### src/rtl/matmul_operand_loader_if.sv
// matmul_operand_loader_if
//   Bundles the element stream and the operand-presentation handshake of
//   matmul_operand_loader.
//   master : stream producer / operand consumer (drives in_valid, in_data,
//            in_last, out_ready)
//   slave  : the loader (drives in_ready, frame_err, out_valid, AI, BI)
//   Signals:
//     in_valid/in_ready/in_data/in_last : serial element stream, A then B
//     frame_err                         : one-cycle framing error pulse
//     out_valid/out_ready               : operand set handshake
//     AI/BI                             : packed A (M1_D1 x M1_D2), B (M1_D2 x M2_D2)
interface matmul_operand_loader_if #(
    parameter int bitlength = 8,
    parameter int M1_D1     = 3,
    parameter int M1_D2     = 4,
    parameter int M2_D2     = 2
);
    logic                               in_valid;
    logic                               in_ready;
    logic [bitlength-1:0]               in_data;
    logic                               in_last;
    logic                               frame_err;
    logic                               out_valid;
    logic                               out_ready;
    logic [M1_D1*M1_D2*bitlength-1:0]   AI;
    logic [M1_D2*M2_D2*bitlength-1:0]   BI;

    modport master (
        output in_valid, in_data, in_last, out_ready,
        input  in_ready, frame_err, out_valid, AI, BI
    );

    modport slave (
        input  in_valid, in_data, in_last, out_ready,
        output in_ready, frame_err, out_valid, AI, BI
    );
endinterface

### src/rtl/matmul_operand_loader.sv
// matmul_operand_loader
//   Collects a frame of matrix elements (A row-major, then B row-major) from a
//   valid/ready stream and presents them as flat packed vectors AI/BI for a
//   combinational matrix multiplier, holding them until out_ready.
//   Ports:
//     clk    : rising-edge clock
//     rst_n  : asynchronous active-low reset
//     abort  : synchronous frame flush (only with MATMUL_LOADER_ABORT_EN)
//     bus    : matmul_operand_loader_if.slave (stream in, operands out)
//   Configuration macro: MATMUL_LOADER_ABORT_EN adds the abort input.
module matmul_operand_loader #(
    parameter int bitlength = 8,
    parameter int M1_D1     = 3,
    parameter int M1_D2     = 4,
    parameter int M2_D2     = 2
) (
    input  logic clk,
    input  logic rst_n,
`ifdef MATMUL_LOADER_ABORT_EN
    input  logic abort,
`endif
    matmul_operand_loader_if.slave bus
);
    localparam int NA    = M1_D1 * M1_D2;
    localparam int NB    = M1_D2 * M2_D2;
    localparam int MAXN  = (NA > NB) ? NA : NB;
    localparam int CNT_W = (MAXN > 1) ? $clog2(MAXN) : 1;
    localparam logic [CNT_W-1:0] NA_LAST = CNT_W'(NA - 1);
    localparam logic [CNT_W-1:0] NB_LAST = CNT_W'(NB - 1);

    typedef enum logic [1:0] {
        LOAD_A = 2'd0,
        LOAD_B = 2'd1,
        FULL   = 2'd2
    } state_t;

    state_t                    state_q, state_d;
    logic [CNT_W-1:0]          cnt_q, cnt_d;
    logic                      out_valid_q, out_valid_d;
    logic                      frame_err_q, frame_err_d;
    logic [NA*bitlength-1:0]   ai_q, ai_d;
    logic [NB*bitlength-1:0]   bi_q, bi_d;
    logic                      wr_a, wr_b;
    logic                      abort_i;

`ifdef MATMUL_LOADER_ABORT_EN
    assign abort_i = abort;
`else
    assign abort_i = 1'b0;
`endif

    // Stream is accepted whenever we are loading; in FULL the operands are
    // frozen and the handshake must complete first (no same-cycle bypass).
    assign bus.in_ready = (state_q != FULL);

    always_comb begin
        state_d     = state_q;
        cnt_d       = cnt_q;
        out_valid_d = out_valid_q;
        frame_err_d = 1'b0;
        wr_a        = 1'b0;
        wr_b        = 1'b0;
        if (abort_i) begin
            // Flush wins over everything; stored elements are left alone.
            state_d     = LOAD_A;
            cnt_d       = '0;
            out_valid_d = 1'b0;
        end else begin
            case (state_q)
                LOAD_A: begin
                    if (bus.in_valid) begin
                        if (bus.in_last) begin
                            // Early end of frame: drop element, resync to A[0].
                            frame_err_d = 1'b1;
                            cnt_d       = '0;
                        end else begin
                            wr_a = 1'b1;
                            if (cnt_q == NA_LAST) begin
                                cnt_d   = '0;
                                state_d = LOAD_B;
                            end else begin
                                cnt_d = cnt_q + 1'b1;
                            end
                        end
                    end
                end
                LOAD_B: begin
                    if (bus.in_valid) begin
                        if (cnt_q == NB_LAST) begin
                            // Final element: a missing in_last is flagged but the
                            // frame is still presented.
                            wr_b        = 1'b1;
                            cnt_d       = '0;
                            state_d     = FULL;
                            out_valid_d = 1'b1;
                            frame_err_d = ~bus.in_last;
                        end else if (bus.in_last) begin
                            frame_err_d = 1'b1;
                            cnt_d       = '0;
                            state_d     = LOAD_A;
                        end else begin
                            wr_b  = 1'b1;
                            cnt_d = cnt_q + 1'b1;
                        end
                    end
                end
                FULL: begin
                    if (bus.out_ready) begin
                        state_d     = LOAD_A;
                        out_valid_d = 1'b0;
                    end
                end
                default: begin
                    state_d     = LOAD_A;
                    cnt_d       = '0;
                    out_valid_d = 1'b0;
                end
            endcase
        end
    end

    // Per-element write enables decode the shared index counter.
    for (genvar gi = 0; gi < NA; gi++) begin : g_a
        assign ai_d[gi*bitlength +: bitlength] =
            (wr_a && (cnt_q == CNT_W'(gi))) ? bus.in_data
                                            : ai_q[gi*bitlength +: bitlength];
    end

    for (genvar gi = 0; gi < NB; gi++) begin : g_b
        assign bi_d[gi*bitlength +: bitlength] =
            (wr_b && (cnt_q == CNT_W'(gi))) ? bus.in_data
                                            : bi_q[gi*bitlength +: bitlength];
    end

    always_ff @(posedge clk or negedge rst_n) begin
        if (!rst_n) begin
            state_q     <= LOAD_A;
            cnt_q       <= '0;
            out_valid_q <= 1'b0;
            frame_err_q <= 1'b0;
            ai_q        <= '0;
            bi_q        <= '0;
        end else begin
            state_q     <= state_d;
            cnt_q       <= cnt_d;
            out_valid_q <= out_valid_d;
            frame_err_q <= frame_err_d;
            ai_q        <= ai_d;
            bi_q        <= bi_d;
        end
    end

    assign bus.out_valid = out_valid_q;
    assign bus.frame_err = frame_err_q;
    assign bus.AI        = ai_q;
    assign bus.BI        = bi_q;
endmodule
### src/flat_wrapper.sv
// flat-port wrapper written by rule: the top's interface ports become plain ports
module matmul_operand_loader_flat 
#(
    parameter int bitlength = 8,
    parameter int M1_D1     = 3,
    parameter int M1_D2     = 4,
    parameter int M2_D2     = 2
)
  (clk, rst_n, bus_in_valid, bus_in_data, bus_in_last, bus_out_ready, bus_in_ready, bus_frame_err, bus_out_valid, bus_AI, bus_BI);
  matmul_operand_loader_if #(.bitlength(bitlength), .M1_D1(M1_D1), .M1_D2(M1_D2), .M2_D2(M2_D2)) bus_i ();
  input  logic clk;
  input  logic rst_n;
  input wire logic [$bits(bus_i.in_valid)-1:0] bus_in_valid;
  input wire logic [$bits(bus_i.in_data)-1:0] bus_in_data;
  input wire logic [$bits(bus_i.in_last)-1:0] bus_in_last;
  input wire logic [$bits(bus_i.out_ready)-1:0] bus_out_ready;
  output wire logic [$bits(bus_i.in_ready)-1:0] bus_in_ready;
  output wire logic [$bits(bus_i.frame_err)-1:0] bus_frame_err;
  output wire logic [$bits(bus_i.out_valid)-1:0] bus_out_valid;
  output wire logic [$bits(bus_i.AI)-1:0] bus_AI;
  output wire logic [$bits(bus_i.BI)-1:0] bus_BI;
  assign bus_i.in_valid = bus_in_valid;
  assign bus_i.in_data = bus_in_data;
  assign bus_i.in_last = bus_in_last;
  assign bus_i.out_ready = bus_out_ready;
  assign bus_in_ready = bus_i.in_ready;
  assign bus_frame_err = bus_i.frame_err;
  assign bus_out_valid = bus_i.out_valid;
  assign bus_AI = bus_i.AI;
  assign bus_BI = bus_i.BI;
  matmul_operand_loader #(.bitlength(bitlength), .M1_D1(M1_D1), .M1_D2(M1_D2), .M2_D2(M2_D2)) u_core (.clk(clk), .rst_n(rst_n), .bus(bus_i));
endmodule
### config.mk
export PLATFORM = asap7
export DESIGN_NAME = matmul_operand_loader_flat
export DESIGN_NICKNAME = d
export VERILOG_FILES = /design/src/rtl/matmul_operand_loader_if.sv /design/src/rtl/matmul_operand_loader.sv /design/src/flat_wrapper.sv
export SDC_FILE = /design/constraint.sdc
export NUM_CORES = 1
export LEC_CHECK = 0
export BUFFER_PORTS_ARGS = -buffer_cell BUFx2_ASAP7_75t_R
export CORE_ASPECT_RATIO = 0.6
export CORE_MARGIN = 1
export CORE_UTILIZATION = 35
export CORNER = WC
export DETAILED_ROUTE_END_ITERATION = 16
export GPL_ROUTABILITY_DRIVEN = 0
export MAX_ROUTING_LAYER = M5
export PLACE_DENSITY = 0.66
export SETUP_SLACK_MARGIN = 15.0
export SYNTH_ARGS = -nofsm -noshare
export SYNTH_HDL_FRONTEND = slang
export SYNTH_SLANG_ARGS = --single-unit
### constraint.sdc
# times in ps, capacitances in fF
create_clock -name clk -period 740 [get_ports clk]
set_input_delay 148 -clock clk [delete_from_list [all_inputs] [get_ports clk]]
set_output_delay 148 -clock clk [all_outputs]
set_load 2 [all_outputs]
After elaboration in Yosys (flattened, before gate mapping)

Cells that the tools add are included.

Output and inout bits: 163
Flip-flop bits (word level): 168
Input bits: 13

Muxes and demuxes: 30
Add/subtract/negate cells: 1
Bitwise logic cells: 3
Reduce and logical (&&, ||, !) cells: 25
Equality and inequality tests: 21

Operator list:

| kind                | number |
|---|---|
| $mux 4              | 6 |
| $logic_and 1x1->1   | 20 |
| $eq 4x3->1 const B  | 4 |
| $eq 4x4->1 const B  | 4 |
| $mux 2              | 7 |
| $mux 1              | 13 |
| $pmux 4 s3          | 1 |
| $ne 2x2->1 const B  | 5 |
| $eq 4x2->1 const B  | 2 |
| $pmux 2 s3          | 1 |
| $reduce_and 6->1    | 1 |
| $add 4x1->4 const B | 1 |
| $eq 4x1->1 const B  | 1 |
| $logic_not 4->1     | 1 |
| $ne 2x1->1 const B  | 2 |
| $reduce_and 4->1    | 1 |
| $ne 3x2->1 const B  | 1 |
| $not 1->1           | 3 |
| $pmux 1 s3          | 1 |
| $reduce_and 3->1    | 1 |
| $eq 2x1->1 const B  | 1 |
| $eq 2x2->1 const B  | 1 |
| $logic_not 2->1     | 1 |
| $pmux 1 s2          | 1 |

Longest topological paths before layout

Gate-level depths: netlist of the first run.

Depth after elaboration: 5
Gate-level depth with buffers: 7
Mapped depth without buffers: 4

Worst setup path after synthesis of the first run

Ideal clock, no wire load.

Kind: in2reg
Start: in bus_in_valid
End: reg u_core.bi_q[40] (netlist: u_core.bus.BI[40])
Data required time: 705.4 ps
Path slack: 333.0 ps
Buffers on the path: 3
Arrival time: 372.4 ps
Stages: 6
Cell sequence: BUFx3 AND4x1 BUFx5 BUFx6f AND4x1 AO21x2

Cells in the longest elaborated chain, start to end: 3

RTL lines:

| element              | RTL line                     | text |
|---|---|---|
| from (decl)          | flat_wrapper.sv:13           | `input wire logic [$bits(bus_i.in_valid)-1:0] bus_in_valid;` |
| $mux 1               | matmul_operand_loader.sv:88  | `if (bus.in_valid) begin` |
| $mux 1               | matmul_operand_loader.sv:69  | `case (state_q)` |
| $logic_and 1x1->1    | matmul_operand_loader.sv:131 | `(wr_b && (cnt_q == CNT_W'(gi))) ? bus.in_data` |
| to (signal assigned) | matmul_operand_loader.sv:149 | `bi_q <= bi_d;` |
| to (decl)            | matmul_operand_loader.sv:42  | `logic [NB*bitlength-1:0] bi_q, bi_d;` |

Every way passes these cells.
A chain may end at the register's enable or synchronous reset.

Worst setup path in the final report of the first run

Start: reg u_core.cnt_q[0]
End: reg u_core.ai_q[62] (netlist: u_core.bus.AI[62])

Cells in the longest elaborated chain, start to end: 2

RTL lines:

| element                | RTL line                     | text |
|---|---|---|
| from (decl)            | matmul_operand_loader.sv:38  | `logic [CNT_W-1:0] cnt_q, cnt_d;` |
| from (signal assigned) | matmul_operand_loader.sv:145 | `cnt_q <= cnt_d;` |
| $eq 4x3->1             | matmul_operand_loader.sv:125 | `(wr_a && (cnt_q == CNT_W'(gi))) ? bus.in_data` |
| $logic_and 1x1->1      | matmul_operand_loader.sv:125 |  |
| to (signal assigned)   | matmul_operand_loader.sv:148 | `ai_q <= ai_d;` |
| to (decl)              | matmul_operand_loader.sv:41  | `logic [NA*bitlength-1:0] ai_q, ai_d;` |

Every way passes these cells.

==> metrics.txt, run 1 <==
status finished clean; drt first-iter violations 254; htree depth 4; Post-CTS Setup Bufs 0; drt total wl 2.91 mm; worst path required time 841 ps; M3 Wirelength 1.35 mm; Die ar. 406 µm²; HP Class input pin to async pin; sw power 0.164 mW; GRT Overall Usage 11.3%; Sw Share 31.1%; max-slew violations 0; Worst VDD drop 0.00190 V; number of buffers created by CTS 17; Rel. slew slack 24.7%; synthesized flop and latch total 168; GRT overflow 0; via count 8478; DR WL/cell 2.41 µm; Placeable Area 320 µm²; PD cells 3770 nW/µm²; fillers 1639; Setup-failing EPs final 0; Max-Cap Viols 0; Area Overhead vs Synth 22.1%; I/O pin count 176; worst slack, placed 209 ps; commonest non-fill, non-tap cells in the layout BUFx2 (178), INVx1 (169), DFFASRHQNx1 (168), TIEHIx1 (168), AND3x1 (133); WL M2 1.18 mm; Antenna Nets Post-Route 0; flop2flop setup slack 197 ps; Clock Tree Buf Depth 2; non-filler instance count after layout 1207; Setup Crit Path Kind flop to flop; Post-CTS Hold Buffers 0; Setup WS post-layout 197 ps; Cell variety after synth 29; Site Rows 51; Total Power 0.526 mW; Post-Syn Area 114 µm²; Skew-Pair Late Insertion Delay 114 ps; Residual DRC 0; Mapped Cells 786; Critical Path Start Type flop; M4 wire len 297 µm; Die Ht 16.0 µm; Reg power frac 33.4%; synth warn 1; clk root buf BUFx8; die width 25.3 µm; post_cts resized 0; WP data arrival 644 ps; Max Clk Rate 1840 MHz; unrepaired setup endpoints after global routing false; clock skew 8.64 ps; DP HPWL 1.88 mm; Int Power 0.361 mW; total clock sinks 168; Pre-antenna DRT Iters 4; vias in the first global route 7497; number of vias per cell 7.02; largest net degree at the start of global routing 69; ANT cells 0; crit share post-route 73.4%; Pleak 1570 nW; TritonCTS clock tree built; Sum Neg Setup Slack 0 ps; Fin Hold WS 53.5 ps; post-layout minimum cycle time 543 ps; Worst Setup End Kind flop; Clock power frac 45.4%; sequential area share after synthesis 55.7%; first-pass GRT wire length 4.34 mm; Final Hold Vio Count 0; Final #Nets 1106; Reg clk slew, reported paths 19 ps; Async S/R FF share, synth 100%; worst slew pin tran 241 ps; prevailing post-synth register cell DFFASRHQNx1; commonest non-fill, non-tap cell in the layout BUFx2; Initial Util 35.7%; syn_area_per_cell 0.146 µm²; # port buffers 175; Max FO, Critical Path 21; Inst Count DP 1176; share of cells above drive strength 1 30.4%; combinational share of power 21.2%
## worst paths after layout
check / start / cells after the start / end
min reg2reg: u_core.bus.BI[44] / 2 / u_core.bus.BI[44]
min in group clk: bus_in_last / 3 / u_core.cnt_q[1]
max: u_core.cnt_q[0] / 4 / u_core.bus.AI[62]
min: rst_n / 1 / u_core.bus.BI[13]
max in group asynchronous: rst_n / 2 / u_core.bus.BI[57]
max reg2reg: u_core.cnt_q[0] / 4 / u_core.bus.AI[62]
## cell families (layout without fill, tap and decap cells)
family                    count (synthesis)  after routing  share of synthesized area (%)
buffers and inverters                   231            383                           11.6
and+or+nand+nor                         204            204                           16.9
AOI/OAI and AO/OA                       180            180                           15.5
DFF                                     168            168                           55.7
xor gates and xnor gates                  2              2                          0.280
other                                     1            168                         0.0382
## worst max-delay path: stages, from the launching register on
cell         delay [ps]
DFFASRHQNx1         125
NOR2x1              123
AND3x1              148
NAND2x1              72
AO21x2               58
## metal layers
metal  GRT usage, %  up-vias  part of all wire [%]
M1                -     2978                     -
M2             21.4     4736                    40
M3             16.2      640                    46
M4             2.78      124                    10
M5             2.10        0                   3.1
M6                -        0                     0
M7                -        -                     0
## sequential cells by signal (all words and copies together), names as in the netlist
| name | cells |
|---|---|
| u_core.bus.AI | 96 |
| u_core.bus.BI | 64 |
| u_core.bus.frame_err | 1 |
| u_core.bus.out_valid | 1 |
| u_core.cnt_q | 4 |
| u_core.state_q | 2 |
## power by group through the flow
| stage | combinational, mW | sequential (mW) | clock (mW) |
|---|---|---|---|
| final | 0.112 | 0.176 | 0.239 |
| after global placement | 0.112 | 0.178 | 0 |
| after floorplan | 0.0756 | 0.177 | 0 |
| after CTS | 0.113 | 0.176 | 0.242 |
| after detailed placement | 0.113 | 0.178 | 0 |
| after global routing | 0.118 | 0.176 | 0.249 |
## synthesized netlist by cell type (3+ instances only)
cell,number,area share [%]
INVx1,169,6.5
DFFASRHQNx1,168,56
AND3x1,133,10
AO21x2,102,9.1
AO21x1,61,4.7
BUFx2,35,2.2
AND4x1,26,2.3
NAND2x1,20,1.5
BUFx6f,17,2.2
AND2x2,8,0.61
AOI21x1,8,0.82
BUFx3,7,0.54
AND5x2,4,1.0
AO32x1,3,0.31
NAND3x1,3,0.42
OR3x1,3,0.23
## final cells by class
class	count	area (µm²)	share of cell area, %
tap	102	2.97	2.13
multi-input combinational	386	37.4	26.8
sequential	168	63.7	45.6
tie	168	7.35	5.26
inverter	171	7.52	5.38
timing repair buffer	181	13.4	9.61
clock buffer	24	6.49	4.64
clock inverter	7	0.889	0.636
## metrics by stage
step                      utilization, %  instance area [µm²]
after floorplan                        -                  122
after global placement              41.3                  132
after detailed placement            41.3                  132
after CTS                           43.6                  140
after global routing                43.6                  140
final                               43.6                  140
Power figures use the tool's default switching activity.
==> run 2, diff against run 1 <==
clock period = 520 ps   (was 740 ps; I/O delays follow)
==> metrics.txt, run 2 (synthesis gave the netlist of run 1 again) <==
combinational share of power 21.8% (+0.6 points); I/O pin count 176 (unchanged); die width 25.3 µm (unchanged); vias in the first global route 7536 (+0.52%); # port buffers 175 (unchanged); non-filler instance count after layout 1225 (+1.5%); GRT Overall Usage 11.5% (+0.19 points); Die Ht 16.0 µm (unchanged); drt first-iter violations 239 (-5.9%); WL M2 1.21 mm (+2.5%); clk root buf BUFx8; Setup-failing EPs final 0 (unchanged); HP Class input pin to async pin; clock skew 7.84 ps (-0.797 ps); post_cts resized 0 (unchanged); Placeable Area 320 µm² (unchanged); share of cells above drive strength 1 31.5% (+1.1 points); crit share post-route 89.6% (+16 points); WP data arrival 566 ps (-78 ps); fillers 1613 (-1.6%); Sw Share 31.7% (+0.58 points); drt total wl 2.95 mm (+1.4%); TritonCTS clock tree built; Worst Setup End Kind flop; Post-CTS Setup Bufs 0 (unchanged); number of vias per cell 7.04 (+0.20%); largest net degree at the start of global routing 74 (+7.2%); PD cells 5240 nW/µm² (+39%); Reg clk slew, reported paths 20 ps (about the same); Int Power 0.503 mW (+39%); GRT overflow 0 (unchanged); Pleak 1600 nW (+2.1%); Site Rows 51 (unchanged); via count 8622 (+1.7%); Largest register FFs 96 (unchanged); max-slew violations 0 (unchanged); status finished clean; Final Hold Vio Count 0 (unchanged); worst slew pin tran 214 ps (-26.6 ps); DR WL/cell 2.41 µm (about the same); Skew-Pair Late Insertion Delay 113 ps (about the same); Max Clk Rate 2150 MHz (+17%); Die ar. 406 µm² (unchanged); Area Overhead vs Synth 23.2%; Max FO, Critical Path 27 (+29%); Critical Path Start Type flop; Clock Tree Buf Depth 2 (unchanged); Post-CTS Hold Buffers 0 (unchanged); Inst Count DP 1193 (+1.4%); commonest non-fill, non-tap cells in the layout BUFx2 (192), INVx1 (169), DFFASRHQNx1 (168), TIEHIx1 (168), AND3x1 (133); Worst VDD drop 0.00211 V (+11%); M4 wire len 345 µm (+16%); unrepaired setup endpoints after global routing false; DP HPWL 1.97 mm (+5.0%); Rel. slew slack 33.0% (+8.3 points); Setup Crit Path Kind flop to flop; htree depth 4 (unchanged); M3 Wirelength 1.31 mm (-2.5%); Initial Util 35.7% (unchanged); Reg power frac 33.8% (+0.4 points); Max-Cap Viols 0 (unchanged); total clock sinks 168 (unchanged); sw power 0.234 mW (+43%); number of buffers created by CTS 17 (unchanged); ANT cells 0 (unchanged); Residual DRC 0 (unchanged); Antenna Nets Post-Route 0 (unchanged); Final #Nets 1123 (+1.5%); Pre-antenna DRT Iters 4 (unchanged); Total Power 0.738 mW (+40%); R2R cell count 4 (unchanged); first-pass GRT wire length 4.42 mm (+1.9%); worst path required time 620 ps (-220 ps); Sum Neg Setup Slack 0 ps (unchanged); commonest non-fill, non-tap cell in the layout BUFx2; post-layout minimum cycle time 466 ps (-77.3 ps); Clock power frac 44.4% (-1.0 points)
run 2: cell types whose count changed in the layout (fill, tap and decap cells not counted), sizes merged:
cell,change
INV,+2
BUF,+16
run 2: critical path, stage by stage (launching register included):
cell	delay (ps)
DFFASRHQNx1	131
INVx1	60
AND5x2	122
NAND2x1	74
AO21x2	55
run 2: layout make-up:
type / instances / area [µm²] / share of cell area (%)
Multi-Input combinational cell: 386 / 37.4 / 26.5
Timing Repair Buffer: 198 / 15.0 / 10.6
Clock buffer: 23 / 6.08 / 4.31
Sequential cell: 168 / 63.7 / 45.2
Tap cell: 102 / 2.97 / 2.11
Inverter: 171 / 7.52 / 5.34
Clock inverter: 9 / 0.991 / 0.703
Tie cell: 168 / 7.35 / 5.21
run 2: worst paths after layout:
kind / start / endpoint / slack, ps
max: u_core.cnt_q[3] / u_core.bus.AI[67] / 54
min: rst_n / u_core.bus.BI[11] / 10
max reg2reg: u_core.cnt_q[3] / u_core.bus.AI[67] / 54
min reg2reg: u_core.bus.BI[45] / u_core.bus.BI[45] / 101
max in group asynchronous: rst_n / u_core.bus.AI[36] / 349
min in group clk: bus_in_last / u_core.cnt_q[1] / 28
run 2: stage by stage:
stage | setup WS, ps | hold slack, ps | util (%) | instance area (µm²)
2_1_floorplan | 132 | 75.8 | - | 122
3_3_place_gp | 70.4 | 102 | 41.8 | 134
3_5_place_dp | 67.5 | 102 | 41.8 | 134
4_1_cts | 51.0 | 12.0 | 44.0 | 141
5_1_grt | 36.3 | 11.3 | 44.0 | 141
6_report | 53.9 | 9.81 | 44.0 | 141
run 2: routing by layer:
metal / part of all wire, % / track usage [%]
M7: 0 / -
M6: 0 / -
M5: 3.0 / 2.09
M4: 12 / 3.24
M3: 44 / 15.5
M2: 41 / 22.6
run 2: power by group through the flow:
stage	registers (mW)	logic [mW]	clock network [mW]
final	0.250	0.161	0.328
after global routing	0.251	0.170	0.341
after CTS	0.250	0.162	0.332
after detailed placement	0.254	0.162	0
after global placement	0.253	0.161	0
after floorplan	0.252	0.107	0
==> run 3, diff against run 2 <==
PLACE_DENSITY = not set   (was 0.66)
clock period = 380 ps   (was 520 ps; I/O delays follow)
==> metrics.txt, run 3 (synthesis gave the netlist of run 1 again) <==
status finished with violations; violations in the final reports negative setup slack; drt first-iter violations 220 (-7.9%); Largest register FFs 96 (unchanged); Setup Crit Path Kind flop to flop; commonest non-fill, non-tap cell in the layout BUFx2; # port buffers 175 (unchanged); combinational share of power 23.4% (+1.6 points); Skew-Pair Late Insertion Delay 115 ps (+2 ps); Max-Cap Viols 0 (unchanged); DP HPWL 2.02 mm (+2.3%); WL M2 1.31 mm (+8.8%); post-layout minimum cycle time 410 ps (-55.7 ps); Placeable Area 320 µm² (unchanged); sw power 0.326 mW (+39%); commonest non-fill, non-tap cells in the layout BUFx2 (201), DFFASRHQNx1 (168), TIEHIx1 (168); Worst Setup End Kind flop; crit share post-route 108% (+18 points); Rel. slew slack 42.8% (+9.8 points); number of vias per cell 6.78 (-3.7%); drt total wl 3.10 mm (+5.0%); non-filler instance count after layout 1303 (+6.4%); DR WL/cell 2.38 µm (-1.3%); Worst VDD drop 0.00280 V (+33%); number of buffers created by CTS 17 (unchanged); unrepaired setup endpoints after global routing true; Initial Util 35.7% (unchanged); HP Class input pin to flop; Residual DRC 0 (unchanged); Total Power 1.03 mW (+40%); clock skew 9.95 ps (+2.11 ps); I/O pin count 176 (unchanged); WP data arrival 488 ps (-79 ps); worst path required time 457 ps (-163 ps); Setup-failing EPs final 135 (+135); Final #Nets 1201 (+6.9%); Setup WS post-layout -30.4 ps (-84.3 ps); TritonCTS clock tree built; GRT overflow 0 (unchanged); max-slew violations 0 (unchanged); Sw Share 31.6% (-0.077 points); ANT cells 0 (unchanged); Antenna Nets Post-Route 0 (unchanged); Max FO, Critical Path 6 (-78%); Clock power frac 43.6% (-0.8 points); Layout Utilization 47.5% (+3.5 points); vias in the first global route 7839 (+4.0%); Fin Hold WS 6.85 ps (-2.96 ps); via count 8829 (+2.4%); Final Hold Vio Count 0 (unchanged); Reg clk slew, reported paths 19 ps (about the same); clk root buf BUFx8; GRT Overall Usage 12.0% (+0.51 points); first-pass GRT wire length 4.60 mm (+4.0%); Reg power frac 33.1% (-0.7 points); worst slew pin tran 183 ps (-31.3 ps); Pre-antenna DRT Iters 4 (unchanged); PD cells 6770 nW/µm² (+29%); Max Clk Rate 2440 MHz (+14%); share of cells above drive strength 1 37.9% (+6.4 points); M3 Wirelength 1.37 mm (+4.2%); Die ar. 406 µm² (unchanged); htree depth 4 (unchanged); die width 25.3 µm (unchanged); Area Overhead vs Synth 33.0%; Die Ht 16.0 µm (unchanged); Pleak 1950 nW (+22%); Site Rows 51 (unchanged); Int Power 0.703 mW (+40%); largest net degree at the start of global routing 45 (-39%); M4 wire len 323 µm (-6.4%); total clock sinks 168 (unchanged); Clock Tree Buf Depth 2 (unchanged); Critical Path Start Type flop; Inst Count DP 1231 (+3.2%)
-- run 3: changes by cell type in the layout (fill, tap and decap cells not counted), sizes merged --
cell	previous run	this run
BUF	221	297
CKINVDC	1	0
AND5	4	6
INV	179	180
-- run 3: path summary, 6_finish.rpt --
kind / from / to / slack, ps / cells after the start
max: u_core.state_q[1] / u_core.bus.AI[33] / -30 / 6
max in group asynchronous: rst_n / u_core.state_q[0] / 203 / 4
min in group asynchronous: rst_n / u_core.bus.AI[81] / 19 / 3
min reg2reg: u_core.bus.BI[58] / u_core.bus.BI[58] / 102 / 2
min: bus_out_ready / u_core.bus.out_valid / 7 / 3
max reg2reg: u_core.state_q[1] / u_core.bus.AI[33] / -30 / 6
-- run 3: power by group through the flow --
stage / clock network (mW) / registers, mW / logic, mW
final: 0.449 / 0.341 / 0.241
after global routing: 0.468 / 0.342 / 0.253
after CTS: 0.454 / 0.341 / 0.240
after detailed placement: 0 / 0.347 / 0.230
after global placement: 0 / 0.346 / 0.230
after floorplan: 0 / 0.345 / 0.147
-- run 3: final cells by class --
cell class | instances | area (µm²)
flip-flops and latches | 168 | 63.7
repair buffers | 274 | 24.0
clock inverters | 9 | 0.802
clock buffers | 23 | 6.08
fillers | 1693 | 168
well taps | 102 | 2.97
multi-input cells | 388 | 39.7
tie cells | 168 | 7.35
inverters | 171 | 7.55
-- run 3: stage by stage --
step	instance area [µm²]	TNS, ps	worst slack (ps)
global placement	138	-1123	-18.4
global route	152	-3338	-37.7
floorplan	122	0	11.2
finish	152	-2397	-30.4
CTS	151	-1814	-28.3
detailed placement	138	-1640	-21.6
-- run 3: timing repair --
action	in CTS	in global routing
gates cloned	10	1
pin swaps	25	23
setup buffers	19	8
resized for setup	79	21
setup endpoints to repair	165	167
hold buffers	3	0
hold endpoints to repair	48	0
-- run 3: worst max-delay path: stages, from the launching register on --
cell	delay, ps
DFFASRHQNx1	87
BUFx3	40
AND2x2	47
AND5x2	84
BUFx6f	44
AND3x1	36
AO21x1	27
-- run 3: layer usage --
metal | share of wire [%] | global-route usage, % | up-vias
M3 | 44 | 16.0 | 592
M6 | 0 | - | 0
M2 | 42 | 24.2 | 4937
M5 | 3.1 | 2.48 | 0
M1 | - | - | 3175
M7 | 0 | - | -
M4 | 10 | 2.82 | 125
